==> src/rtl/w_engine_pkg.sv <==
// +------------------------------------------------------------------+
// | w_engine_pkg : shared types for the AXI4 write-data stage         |
// | Rev 1.0                                                           |
// +------------------------------------------------------------------+
`default_nettype none

package w_engine_pkg;

  typedef enum logic [1:0] {
    S_IDLE     = 2'd0,
    S_WAIT_LEN = 2'd1,
    S_SEND_W   = 2'd2,
    S_AW_WAIT  = 2'd3
  } WState_t;

  localparam int LEN_W       = 8;
  localparam int LEN_ENTRY_W = LEN_W + 1;

  typedef struct packed {
    logic             last;
    logic [LEN_W-1:0] len;
  } len_entry_t;

  function automatic int beat_bytes(input int data_width);
    return data_width / 8;
  endfunction

endpackage

`default_nettype wire

==> src/rtl/axi4_w_if.sv <==
// +------------------------------------------------------------------+
// | AXI4_W : AXI4 write-data channel bundle                           |
// | Rev 1.0                                                           |
// +------------------------------------------------------------------+
`default_nettype none

interface AXI4_W #(
  parameter int DATA_WIDTH = 64
);
  logic [DATA_WIDTH-1:0]   wdata;
  logic [DATA_WIDTH/8-1:0] wstrb;
  logic                    wlast;
  logic                    wvalid;
  logic                    wready;

  modport master (output wdata, output wstrb, output wlast, output wvalid, input wready);
  modport slave  (input wdata, input wstrb, input wlast, input wvalid, output wready);
endinterface

`default_nettype wire

==> src/rtl/w_engine_len_fifo.sv <==
// +------------------------------------------------------------------+
// | len_fifo : small synchronous FIFO holding issued AW burst lengths |
// | Rev 1.0                                                           |
// +------------------------------------------------------------------+
`default_nettype none

module len_fifo #(
  parameter int WIDTH = 9,
  parameter int DEPTH = 4
) (
  input  logic             clk,
  input  logic             rstn,
  input  logic             push_i,
  input  logic [WIDTH-1:0] din_i,
  input  logic             pop_i,
  output logic [WIDTH-1:0] dout_o,
  output logic             full_o,
  output logic             empty_o
);

  localparam int AW = $clog2(DEPTH);

  logic [WIDTH-1:0] mem_q [DEPTH];
  logic [AW:0]      wptr_q;
  logic [AW:0]      rptr_q;
  logic             w_push;
  logic             w_pop;

  // Extra pointer MSB distinguishes full from empty when the indices match.
  assign empty_o = (wptr_q == rptr_q);
  assign full_o  = (wptr_q[AW] != rptr_q[AW]) && (wptr_q[AW-1:0] == rptr_q[AW-1:0]);
  assign w_push  = push_i && !full_o;
  assign w_pop   = pop_i && !empty_o;
  assign dout_o  = mem_q[rptr_q[AW-1:0]];

  always_ff @(posedge clk) begin
    if (!rstn) begin
      wptr_q <= '0;
      rptr_q <= '0;
    end else begin
      if (w_push) wptr_q <= wptr_q + 1'b1;
      if (w_pop)  rptr_q <= rptr_q + 1'b1;
    end
  end

  always_ff @(posedge clk) begin
    if (w_push) mem_q[wptr_q[AW-1:0]] <= din_i;
  end

endmodule

`default_nettype wire

==> src/rtl/w_engine.sv <==
// +------------------------------------------------------------------+
// | w_engine : AXI4 W-channel stage, streams beats for each AW burst  |
// | Rev 1.0                                                           |
// +------------------------------------------------------------------+
`default_nettype none

module w_engine
  import w_engine_pkg::*;
#(
  parameter int AXI_DATA_WIDTH = 64,
  parameter int BTT_WIDTH      = 32,
  parameter int LEN_FIFO_DEPTH = 4,
  parameter int SYNC_AW_W      = 0
) (
  input  logic                      clk,
  input  logic                      rstn,
  input  logic                      start,
  input  logic [BTT_WIDTH-1:0]      btt,
  input  logic                      write_zero,
  input  logic                      aw_new_transaction,
  input  logic [7:0]                aw_len,
  input  logic                      aw_last,
  output logic                      aw_enable,
  input  logic [AXI_DATA_WIDTH-1:0] fifo_dout,
  input  logic                      fifo_empty,
  output logic                      fifo_rd,
  input  logic                      aw_sync,
  output logic                      w_sync,
  output logic                      done,
  AXI4_W.master                     w_chan
);

  localparam int BYTES_PER_BEAT = beat_bytes(AXI_DATA_WIDTH);
  localparam int OFFS_W         = (BYTES_PER_BEAT > 1) ? $clog2(BYTES_PER_BEAT) : 1;

  WState_t             state_q;
  logic [LEN_W-1:0]    cnt_q;
  logic                last_q;
  logic                wz_q;
  logic [OFFS_W-1:0]   rem_q;

  logic [OFFS_W-1:0]   w_rem_in;
  logic                w_unused_btt;
  len_entry_t          w_head;
  logic [LEN_ENTRY_W-1:0] w_head_raw;
  logic                w_len_empty;
  logic                w_len_full;
  logic                w_len_pop;
  logic                w_wvalid;
  logic                w_wlast;
  logic                w_hs;
  logic                w_burst_end;
  logic [BYTES_PER_BEAT-1:0] w_tail_strb;

  // Only the sub-beat remainder of btt matters: the aligned start makes every
  // beat full except possibly the very last one.
  generate
    if (BYTES_PER_BEAT > 1) begin : g_rem
      assign w_rem_in = btt[OFFS_W-1:0];
    end else begin : g_rem_none
      assign w_rem_in = '0;
    end
  endgenerate
  assign w_unused_btt = ^btt;

  len_fifo #(
    .WIDTH (LEN_ENTRY_W),
    .DEPTH (LEN_FIFO_DEPTH)
  ) u_len_fifo (
    .clk     (clk),
    .rstn    (rstn),
    .push_i  (aw_new_transaction),
    .din_i   ({aw_last, aw_len}),
    .pop_i   (w_len_pop),
    .dout_o  (w_head_raw),
    .full_o  (w_len_full),
    .empty_o (w_len_empty)
  );

  assign w_head      = len_entry_t'(w_head_raw);
  assign aw_enable   = !w_len_full;
  assign w_len_pop   = (state_q == S_WAIT_LEN) && !w_len_empty;

  assign w_wvalid    = (state_q == S_SEND_W) && (wz_q || !fifo_empty);
  assign w_wlast     = (state_q == S_SEND_W) && (cnt_q == '0);
  assign w_hs        = w_wvalid && w_chan.wready;
  assign w_burst_end = w_hs && w_wlast;
  assign w_tail_strb = (rem_q == '0) ? '1 : ~({BYTES_PER_BEAT{1'b1}} << rem_q);

  assign w_chan.wvalid = w_wvalid;
  assign w_chan.wlast  = w_wlast;
  assign w_chan.wdata  = wz_q ? '0 : fifo_dout;
  assign w_chan.wstrb  = (w_wlast && last_q) ? w_tail_strb : '1;

  assign fifo_rd = w_hs && !wz_q;
  assign done    = w_burst_end && last_q;
  assign w_sync  = (SYNC_AW_W != 0) && (w_burst_end || (state_q == S_AW_WAIT));

  always_ff @(posedge clk) begin
    if (!rstn) begin
      state_q <= S_IDLE;
      cnt_q   <= '0;
      last_q  <= 1'b0;
      wz_q    <= 1'b0;
      rem_q   <= '0;
    end else begin
      case (state_q)
        S_IDLE: begin
          if (start) begin
            rem_q   <= w_rem_in;
            wz_q    <= write_zero;
            state_q <= S_WAIT_LEN;
          end
        end
        S_WAIT_LEN: begin
          if (!w_len_empty) begin
            cnt_q   <= w_head.len;
            last_q  <= w_head.last;
            state_q <= S_SEND_W;
          end
        end
        S_SEND_W: begin
          if (w_hs) begin
            if (cnt_q == '0) begin
              if (last_q)                              state_q <= S_IDLE;
              else if ((SYNC_AW_W != 0) && !aw_sync)   state_q <= S_AW_WAIT;
              else                                     state_q <= S_WAIT_LEN;
            end else begin
              cnt_q <= cnt_q - 1'b1;
            end
          end
        end
        S_AW_WAIT: begin
          if (aw_sync) state_q <= S_WAIT_LEN;
        end
        default: state_q <= S_IDLE;
      endcase
    end
  end

endmodule

`default_nettype wire

==> src/flat_wrapper.sv <==
// flat-port wrapper written by rule: the top's interface ports become plain ports
module w_engine_flat import w_engine_pkg::*;
#(
  parameter int AXI_DATA_WIDTH = 64,
  parameter int BTT_WIDTH      = 32,
  parameter int LEN_FIFO_DEPTH = 4,
  parameter int SYNC_AW_W      = 0
)
  (clk, rstn, start, btt, write_zero, aw_new_transaction, aw_len, aw_last, aw_enable, fifo_dout, fifo_empty, fifo_rd, aw_sync, w_sync, done, w_chan_wdata, w_chan_wstrb, w_chan_wlast, w_chan_wvalid, w_chan_wready);
  AXI4_W #(.DATA_WIDTH((64))) w_chan_i ();
  input  logic clk;
  input  logic rstn;
  input  logic start;
  input  logic [BTT_WIDTH-1:0] btt;
  input  logic write_zero;
  input  logic aw_new_transaction;
  input  logic [7:0] aw_len;
  input  logic aw_last;
  output logic aw_enable;
  input  logic [AXI_DATA_WIDTH-1:0] fifo_dout;
  input  logic fifo_empty;
  output logic fifo_rd;
  input  logic aw_sync;
  output logic w_sync;
  output logic done;
  output wire logic [$bits(w_chan_i.wdata)-1:0] w_chan_wdata;
  output wire logic [$bits(w_chan_i.wstrb)-1:0] w_chan_wstrb;
  output wire logic [$bits(w_chan_i.wlast)-1:0] w_chan_wlast;
  output wire logic [$bits(w_chan_i.wvalid)-1:0] w_chan_wvalid;
  input wire logic [$bits(w_chan_i.wready)-1:0] w_chan_wready;
  assign w_chan_wdata = w_chan_i.wdata;
  assign w_chan_wstrb = w_chan_i.wstrb;
  assign w_chan_wlast = w_chan_i.wlast;
  assign w_chan_wvalid = w_chan_i.wvalid;
  assign w_chan_i.wready = w_chan_wready;
  w_engine #(.AXI_DATA_WIDTH(AXI_DATA_WIDTH), .BTT_WIDTH(BTT_WIDTH), .LEN_FIFO_DEPTH(LEN_FIFO_DEPTH), .SYNC_AW_W(SYNC_AW_W)) u_core (.clk(clk), .rstn(rstn), .start(start), .btt(btt), .write_zero(write_zero), .aw_new_transaction(aw_new_transaction), .aw_len(aw_len), .aw_last(aw_last), .aw_enable(aw_enable), .fifo_dout(fifo_dout), .fifo_empty(fifo_empty), .fifo_rd(fifo_rd), .aw_sync(aw_sync), .w_sync(w_sync), .done(done), .w_chan(w_chan_i));
endmodule
==> config.mk <==
export PLATFORM = ihp-sg13g2
export DESIGN_NAME = w_engine_flat
export DESIGN_NICKNAME = d
export VERILOG_FILES = /design/src/rtl/w_engine_pkg.sv /design/src/rtl/axi4_w_if.sv /design/src/rtl/w_engine_len_fifo.sv /design/src/rtl/w_engine.sv /design/src/flat_wrapper.sv
export SDC_FILE = /design/constraint.sdc
export NUM_CORES = 1
export LEC_CHECK = 0
export BUFFER_PORTS_ARGS = -buffer_cell sg13g2_buf_2
export CORE_MARGIN = 17
export CORE_UTILIZATION = 51
export DETAILED_ROUTE_END_ITERATION = 10
export GPL_TIMING_DRIVEN = 0
export PLACE_DENSITY = 0.88
export SLEW_MARGIN = 25
export SYNTH_ARGS = -nofsm -noshare
export SYNTH_HDL_FRONTEND = slang
export SYNTH_SLANG_ARGS = --single-unit
export TNS_END_PERCENT = 50
==> constraint.sdc <==
create_clock -name clk -period 2.7 [get_ports clk]
set_clock_uncertainty 0.15 [all_clocks]
set_input_delay 0.27 -clock clk [delete_from_list [all_inputs] [get_ports clk]]
set_output_delay 0.27 -clock clk [all_outputs]
set_load 0.1 [all_outputs]
==> results.json, run 1 <==
{
  "final_antenna_net_count": 0,
  "antenna_found_initial": 0,
  "worst-path-buf-inv": 2,
  "clkTransAtPathRegs_ns": 0.03,
  "clkSinkCount": 59,
  "final_cell_mix": "buf_2 (159), nor2b_1 (66), tiehi (60)",
  "crit_slowest_cell": "nand4_1",
  "cts_tree": "done",
  "vias": 3221,
  "period_needed_ns": 2.25,
  "die_x_um": 141,
  "clock_latency_ns": 0.33,
  "drt-initial-drc-count": 234,
  "grt_max_degree": 17,
  "placed_area_sq_um": 7850,
  "wl_mm": 16.2,
  "rows": 27,
  "area_growth_pct": 45.0,
  "p_switching_w": 0.000854,
  "final_common_cell": "buf_2",
  "syn_inst": 316,
  "cellPowerDensity_nw_per_um2": 363,
  "postLayoutCellArea_sq_um": 8490,
  "dr.pass1.iters": 4,
  "numCtsBuffers": 17,
  "period_share": 0.834,
  "die_area_sq_um": 19900,
  "gp_congestion": 0.575,
  "grt.overflow.total": 0,
  "syn_area_per_cell_sq_um": 18.5,
  "root_buffer": "buf_4",
  "critical_path.max_fanout": 6,
  "status": "complete, but fails checks",
  "grt_pass1_wl_mm": 23.5,
  "grt.total_usage": 0.109,
  "intPower_w": 0.00223,
  "ys_warn_count": 1,
  "required_ns": 2.28,
  "violations": "fanout limit",
  "synth_area_leaders": "dfrbpq_1 (49%), mux2_1 (12%), nor2b_1 (10%)",
  "combPwrFrac": 0.270,
  "num-nets-final": 696,
  "ir_worst_vdd_v": 0.00441,
  "crit_type": "register to output pin",
  "yosysTopAreaCellShare": 0.494,
  "synth_seq_cells": 59,
  "p_leak_nw": 214,
  "drive_gt1_frac": 0.312,
  "cp_common_cell": "or2_2",
  "drv_fanout": 1,
  "rr_startpoint": "u_core.u_len_fifo.wptr_q[1]",
  "final-setup-viol-count": 0,
  "path_delay_family": "simple AND/OR/NAND/NOR gates",
  "num_antenna_cells": 0,
  "rsz0062_at_grt": "no",
  "drv_slew": 0,
  "post-cts-setup-buffers": 0,
  "p_sw_frac": 0.277,
  "cp_cell_sequence": "or4_1 > buf_4 > nor4_2 > nand4_1 > or2_2 > or2_2 > buf_2",
  "ys_seq_area_frac": 0.494,
  "hold_start": "aw_len[6]",
  "grt_pass1_vias": 3076,
  "seq_power_share": 0.503,
  "initial_core_util": 0.538,
  "tap_cells": 0,
  "io_buffers": 159,
  "worstSetupEndpointType": "output pin",
  "core_area_sq_um": 10900,
  "setup_tns_ns": 0,
  "drc_errors": 0,
  "slew-limit-headroom": 0.836,
  "finalHoldViolations": 0,
  "fmax_ghz": 0.444,
  "synth_cell_type_count": 32,
  "cts.htree.levels": 4,
  "crit_start": "u_core.cnt_q[0]",
  "worstPathArrival_ns": 1.83,
  "max_cap_viol_count": 0,
  "worstHoldPathType": "primary input to register",
  "max_stage_delay_ns": 0.28,
  "utilization": 0.780,
  "tightest_slew_ns": 0.410,
  "die_y_um": 141,
  "hpwl_mm": 13.1,
  "clockBufferDepth": 2,
  "viasPerCell": 5.50,
  "critPathLaunchType": "register",
  "yosysTopAreaCell": "dfrbpq_1",
  "synth_area_sq_um": 5850,
  "synth_flop_cell": "dfrbpq_1",
  "wire_per_inst_um": 27.6,
  "top_level_ports": 191,
  "power.share.clock": 0.228
}
==> path summary, 6_finish.rpt <==
kind / slack (ns) / endpoint / cells after the start
hold / removal: 0.02 / u_core.u_len_fifo.mem_q[0][6] / 2
setup / recovery: 0.45 / w_chan_wstrb[1] / 7
setup reg to reg: 1.00 / u_core.state_q[0] / 6
hold reg to reg: 0.17 / u_core.u_len_fifo.mem_q[3][3] / 1
==> area by class of cell <==
class                           instances  area (sq um)
Sequential cell                        59          2890
Timing Repair Buffer                  189          1780
Buffer                                 21           160
Inverter                                5          27.2
Multi-Input combinational cell        229          2770
Fill cell                             473          2390
Tie cell                               61           443
Clock inverter                          5          27.2
Clock buffer                           17           392
==> flip-flops by register name, summed over array words and instances (netlist names), named ones only <==
| signal | count |
|---|---|
| u_core.state_q | 2 |
| u_core.rem_q | 3 |
| u_core.last_q | 1 |
| u_core.u_len_fifo.rptr_q | 3 |
| u_core.u_len_fifo.mem_q | 36 |
| u_core.wz_q | 1 |
| u_core.u_len_fifo.wptr_q | 3 |
| u_core.cnt_q | 8 |
==> per-stage QoR <==
step           instances  hold WS [ns]  total power, W  worst slack (ns)
2_1_floorplan        375         0.133         0.00216            -0.126
3_3_place_gp         534         0.150         0.00233             0.841
3_5_place_dp         551         0.161         0.00237             0.819
4_1_cts              583      0.000135         0.00309             0.457
5_1_grt              586       0.00583         0.00320             0.317
6_report             586        0.0170         0.00308             0.449
==> synth_stat cells, types with 8 or more instances <==
master / instances
a21oi_1: 17
buf_1: 20
dfrbpq_1: 59
mux2_1: 38
mux4_1: 9
nand2_1: 10
nand2b_1: 10
nand3_1: 8
nor2_1: 17
nor2b_1: 66
o21ai_1: 8
or2_1: 8
==> repair_timing <==
item,in CTS,in global routing
resized for setup,0,0
hold buffers,10,3
endpoints found under the hold margin,11,5
==> power by group through the flow <==
stage	clock, W	combinational (W)	sequential (W)
6_report	0.000701	0.000831	0.00155
5_1_grt	0.000751	0.000881	0.00156
4_1_cts	0.000711	0.000828	0.00155
3_5_place_dp	0	0.000810	0.00156
3_3_place_gp	0	0.000782	0.00155
2_1_floorplan	0	0.000630	0.00153
==> kinds of logic after synthesis <==
logic type                share of synthesized area
and+or+nand+nor                               0.218
buffers and inverters                        0.0319
muxes                                         0.176
other                                       0.00248
DFF                                           0.494
AOI/OAI and AO/OA                            0.0573
xor gates and xnor gates                     0.0198
==> per-layer routing <==
metal,vias to the layer above,wire (um),global-route usage
Metal5,-,0,0
Metal4,0,1030,0.00117
Metal3,117,7350,0.167
Metal2,1486,7820,0.282
Metal1,1618,-,-
(Power assumes the default switching activity.)
==> run 2: changes to the inputs <==
--- a/config.mk
+++ b/config.mk
@@ -5,12 +5,13 @@
 export SDC_FILE = /design/constraint.sdc
 export NUM_CORES = 1
 export LEC_CHECK = 0
+export ABC_AREA = 1
 export BUFFER_PORTS_ARGS = -buffer_cell sg13g2_buf_2
 export CORE_MARGIN = 17
-export CORE_UTILIZATION = 51
+export CORE_UTILIZATION = 48
 export DETAILED_ROUTE_END_ITERATION = 10
 export GPL_TIMING_DRIVEN = 0
-export PLACE_DENSITY = 0.88
+export PLACE_DENSITY = 0.83
 export SLEW_MARGIN = 25
 export SYNTH_ARGS = -nofsm -noshare
 export SYNTH_HDL_FRONTEND = slang
==> constraint.sdc (replaced) <==
create_clock -name clk -period 2.3 [get_ports clk]
set_clock_uncertainty 0.15 [all_clocks]
set_input_delay 0.23 -clock clk [delete_from_list [all_inputs] [get_ports clk]]
set_output_delay 0.23 -clock clk [all_outputs]
set_load 0.1 [all_outputs]
==> results.json, run 2 <==
{
  "cellPowerDensity_nw_per_um2": 504,
  "fmax_ghz": 0.451,
  "clkSinkCount": 59,
  "yosysTopAreaCellShare": 0.475,
  "tightest_slew_ns": 0.255,
  "synth_most_common_cell": "nor2b_1",
  "clockBufferDepth": 2,
  "ir_worst_vdd_v": 0.00682,
  "grt.overflow.total": 0,
  "required_ns": 1.92,
  "grt_max_degree": 17,
  "syn_area_per_cell_sq_um": 13.9,
  "clock_latency_ns": 0.33,
  "top_level_ports": 191,
  "period_share": 0.963,
  "die_y_um": 147,
  "grt.total_usage": 0.104,
  "rr_startpoint": "u_core.u_len_fifo.wptr_q[0]",
  "finalHoldViolations": 0,
  "p_leak_nw": 270,
  "antenna_found_initial": 0,
  "drive_gt1_frac": 0.260,
  "num_antenna_cells": 0,
  "violations": "fanout limit",
  "wl_mm": 16.5,
  "ys_seq_area_frac": 0.475,
  "drv_slew": 0,
  "p_total_w": 0.00444,
  "syn_inst": 439,
  "drt-initial-drc-count": 214,
  "final-setup-viol-count": 0,
  "cts_tree": "done",
  "synth_area_leaders": "dfrbpq_1 (48%), nor2b_1 (11%), o21ai_1 (9.4%)",
  "min_to": "u_core.u_len_fifo.mem_q[1][2]",
  "grt_pass1_wl_mm": 25.0,
  "worstPathArrival_ns": 1.84,
  "die_area_sq_um": 21500,
  "ys_warn_count": 1,
  "wl_metal2_mm": 7.99,
  "route.metal3.wl_mm": 7.91,
  "cts.htree.levels": 4,
  "status": "complete, but fails checks",
  "io_buffers": 158,
  "rows": 29,
  "critPathLaunchType": "register",
  "vias": 3674,
  "initial_core_util": 0.496,
  "hold_depth": 3,
  "synth_area_sq_um": 6080,
  "worstHoldPathType": "primary input to register",
  "tap_cells": 0,
  "period_needed_ns": 2.22,
  "dr.pass1.iters": 4,
  "synth_seq_cells": 59,
  "wire_per_inst_um": 23.0,
  "synth_flop_cell": "dfrbpq_1",
  "drv_fanout": 1,
  "gp_congestion": 0.611,
  "reg2reg_depth": 9,
  "hold_start": "aw_len[2]",
  "final_cell_mix": "buf_2 (158), nor2b_1 (72), nand2_1 (69)",
  "numCtsBuffers": 17,
  "drc_errors": 0,
  "yosysTopAreaCell": "dfrbpq_1",
  "crit_type": "register to output pin",
  "num-nets-final": 830,
  "critical_path.max_fanout": 5,
  "route.metal4.wl_um": 641,
  "largest_reg_flops": 36,
  "hpwl_mm": 13.5,
  "clkTransAtPathRegs_ns": 0.03,
  "reg2reg_setup_slack_ns": 0.44,
  "grt_pass1_vias": 3524,
  "die_x_um": 147,
  "synth_common_cells": "nor2b_1 (72), nand2_1 (69), o21ai_1 (63), dfrbpq_1 (59), inv_1 (42)",
  "slew-limit-headroom": 0.898,
  "viasPerCell": 5.10,
  "max_cap_viol_count": 0,
  "area_growth_pct": 44.7,
  "post_cts_resized": 0,
  "final_antenna_net_count": 0,
  "worstSetupEndpointType": "output pin",
  "final_common_cell": "buf_2",
  "core_area_sq_um": 12300,
  "root_buffer": "buf_4",
  "utilization": 0.718,
  "synth_cell_type_count": 25,
  "reg2reg_to": "u_core.u_len_fifo.mem_q[1][0]"
}
## run 2: cell count changes in the layout (fill, tap and decap cells not counted), moves of 9 or more
cell	change
a21oi_1	+14
buf_1	+15
inv_1	+37
mux2_1	-34
mux4_1	-9
nand2_1	+59
o21ai_1	+55
## run 2: through the flow
stage | hold WS (ns) | instance area, sq um | setup slack, ns | instances | setup TNS (ns)
final | 0.0172 | 8800 | 0.0849 | 720 | 0
after global routing | 0.00468 | 8800 | -0.0378 | 720 | -0.0850
after CTS | 0.00126 | 8760 | 0.0287 | 715 | 0
after detailed placement | 0.131 | 8130 | 0.395 | 680 | 0
after global placement | 0.125 | 7950 | 0.463 | 656 | 0
after floorplan | 0.116 | 6520 | -0.121 | 498 | -0.121
## run 2: logic make-up (layout without fill, tap and decap cells)
family,Yosys count,after routing,share of synthesized area
AOI/OAI and AO/OA,97,97,0.146
xor gates and xnor gates,4,4,0.00954
buffers and inverters,68,290,0.0686
DFF,59,59,0.475
muxes,4,4,0.0119
other,2,61,0.00239
and+or+nand+nor,205,205,0.287
## run 2: worst max-delay path, stage by stage, from the launching register on
cell and delay, ns:
dfrbpq_1 0.20, nor2_2 0.13, nand4_1 0.18, nor3_2 0.16
nand3_1 0.15, buf_4 0.12, nor3_2 0.14, inv_2 0.07
nor2_2 0.09, nand2_1 0.07, buf_2 0.20
## run 2: per-layer routing
metal | global-route usage | vias up | part of all wire
Metal1 | - | 1953 | -
Metal2 | 0.256 | 1622 | 0.48
Metal3 | 0.171 | 99 | 0.48
Metal4 | 0 | 0 | 0.039
Metal5 | 0 | - | 0
## run 2: worst max path at each step
stage	from	to	slack (ns)	cells past startpoint
2_1_floorplan	u_core.state_q[1]	fifo_rd	-0.12	6
3_3_place_gp	u_core.cnt_q[0]	w_chan_wstrb[2]	0.46	9
3_5_place_dp	u_core.cnt_q[0]	w_chan_wstrb[2]	0.40	9
4_1_cts	u_core.cnt_q[0]	w_chan_wstrb[2]	0.03	9
5_1_grt	u_core.cnt_q[0]	w_chan_wstrb[2]	-0.04	10
6_report	u_core.cnt_q[0]	w_chan_wstrb[2]	0.08	10
## run 2: cell type report
type	count	area (sq um)
Buffer	24	174
Clock buffer	17	392
Clock inverter	5	27.2
Fill cell	614	3460
Inverter	44	243
Multi-Input combinational cell	310	2770
Sequential cell	59	2890
Tie cell	61	443
Timing Repair Buffer	200	1860
## run 2: where the power goes
group / switching, W / total, W / internal (W)
registers: 0.0000926 / 0.00182 / 0.00173
logic: 0.00130 / 0.00179 / 0.000488
clock network: 0.000301 / 0.000830 / 0.000529
## run 2: timing repair
action	in CTS	in global routing
setup buffers	0	5
hold endpoints to repair	30	0
hold buffers	13	0
setup endpoints to repair	0	5
==> run 3: changes to the inputs <==
--- a/config.mk
+++ b/config.mk
@@ -11,7 +11,7 @@
 export CORE_UTILIZATION = 48
 export DETAILED_ROUTE_END_ITERATION = 10
 export GPL_TIMING_DRIVEN = 0
-export PLACE_DENSITY = 0.83
+export PLACE_DENSITY_LB_ADDON = 0.05
 export SLEW_MARGIN = 25
 export SYNTH_ARGS = -nofsm -noshare
 export SYNTH_HDL_FRONTEND = slang
==> results.json, run 3 (synthesized netlist as in run 2, its figures left out) <==
{
  "rows": 29,
  "core_area_sq_um": 12300,
  "num_antenna_cells": 0,
  "wire_per_inst_um": 22.1,
  "clkSinkCount": 59,
  "place_ws_ns": 0.422,
  "viasPerCell": 5.05,
  "drive_gt1_frac": 0.260,
  "crit_type": "register to output pin",
  "hpwl_mm": 12.7,
  "clock_latency_ns": 0.33,
  "drv_fanout": 1,
  "die_area_sq_um": 21500,
  "final_cell_mix": "buf_2 (158), nor2b_1 (72), nand2_1 (69)",
  "finalHoldViolations": 0,
  "antenna_found_initial": 0,
  "io_buffers": 158,
  "grt.overflow.total": 0,
  "cts_tree": "done",
  "grt.total_usage": 0.100,
  "placed_area_sq_um": 8130,
  "initial_core_util": 0.496,
  "reg2reg_depth": 10,
  "wl_mm": 15.9,
  "violations": "fanout limit",
  "grt_pass1_vias": 3513,
  "fillers": 637,
  "status": "complete, but fails checks",
  "die_x_um": 147,
  "tightest_slew_ns": 0.229,
  "max_cap_viol_count": 0,
  "worst-path-buf-inv": 3,
  "postLayoutCellArea_sq_um": 8800,
  "clockBufferDepth": 2,
  "cp_num_cells": 10,
  "hold_depth": 4,
  "fin_cells": 719,
  "required_ns": 1.92,
  "cp_cell_sequence": "nor2_2 > nand4_1 > nor3_2 > nand3_1 > buf_4 > nor3_2 > inv_2 > nor2_2 > nand2_1 > buf_2",
  "gp_congestion": 0.566,
  "grt_max_degree": 17,
  "p_leak_nw": 266,
  "drt-initial-drc-count": 193,
  "num-nets-final": 829,
  "path_delay_family": "simple AND/OR/NAND/NOR gates",
  "critPathLaunchType": "register",
  "area_growth_pct": 44.7,
  "crit_slowest_cell": "dfrbpq_1",
  "grt_pass1_wl_mm": 24.1,
  "worstSetupEndpointType": "output pin",
  "period_needed_ns": 2.17,
  "top_level_ports": 191,
  "utilization": 0.718,
  "slew-limit-headroom": 0.909,
  "root_buffer": "buf_4",
  "tap_cells": 0,
  "critical_path.max_fanout": 5,
  "vias": 3630,
  "fin_ws_ns": 0.129,
  "ir_worst_vdd_v": 0.00554,
  "worstHoldPathType": "primary input to register",
  "worstPathArrival_ns": 1.79,
  "drv_slew": 0,
  "final-setup-viol-count": 0,
  "dr.pass1.iters": 4,
  "largest_reg_flops": 36,
  "cellPowerDensity_nw_per_um2": 499,
  "die_y_um": 147,
  "max_stage_delay_ns": 0.20,
  "final_antenna_net_count": 0,
  "fmax_ghz": 0.461,
  "cts.htree.levels": 4,
  "clkTransAtPathRegs_ns": 0.03,
  "drc_errors": 0,
  "period_share": 0.944,
  "final_common_cell": "buf_2",
  "numCtsBuffers": 17,
  "place_inst": 680
}
[run 3: what timing repair did]
action	CTS	global route
hold buffers	14	0
setup buffers	0	3
setup endpoints to repair	0	4
resized for setup	0	0
hold endpoints to repair	39	0
[run 3: final timing paths]
| path | start | to | slack (ns) |
|---|---|---|---|
| setup / recovery | u_core.cnt_q[0] | w_chan_wstrb[1] | 0.13 |
| hold / removal | aw_new_transaction | u_core.u_len_fifo.wptr_q[0] | 0.08 |
| setup reg to reg | u_core.u_len_fifo.wptr_q[1] | u_core.u_len_fifo.mem_q[3][7] | 0.46 |
| hold reg to reg | u_core.u_len_fifo.mem_q[1][3] | u_core.u_len_fifo.mem_q[1][3] | 0.14 |
[run 3: power breakdown]
part / switching (W) / total (W) / internal [W]
Clock: 0.000294 / 0.000823 / 0.000529
Combinational: 0.00128 / 0.00176 / 0.000475
Sequential: 0.0000882 / 0.00182 / 0.00173
[run 3: final cells by class]
| class | instances | area, sq um | share of cell area |
|---|---|---|---|
| clock buffer | 17 | 392 | 0.0445 |
| buffer | 24 | 174 | 0.0198 |
| multi-input combinational | 310 | 2770 | 0.315 |
| inverter | 44 | 243 | 0.0276 |
| clock inverter | 5 | 27.2 | 0.00309 |
| timing repair buffer | 199 | 1870 | 0.212 |
| sequential | 59 | 2890 | 0.328 |
| tie | 61 | 443 | 0.0503 |
[run 3: metal layers]
layer | GRT usage | routed length, um | up-vias
Metal4 | 0.00215 | 416 | 4
Metal1 | - | - | 1955
Metal2 | 0.243 | 7830 | 1604
Metal3 | 0.165 | 7650 | 67
Metal5 | 0 | 15 | -
[run 3: tightest hold or removal path, stage by stage]
cell,delay (ns)
buf_2,0.06
and2_1,0.11
o21ai_1,0.10
nor2_1,0.03
[run 3: stage by stage]
step / hold slack [ns] / power, W / setup TNS (ns)
final: 0.0834 / 0.00440 / 0
after CTS: 0.0650 / 0.00439 / 0
after global placement: 0.126 / 0.00348 / 0
after floorplan: 0.116 / 0.00314 / -0.121
after global routing: 0.0727 / 0.00461 / -0.0361
after detailed placement: 0.130 / 0.00354 / 0
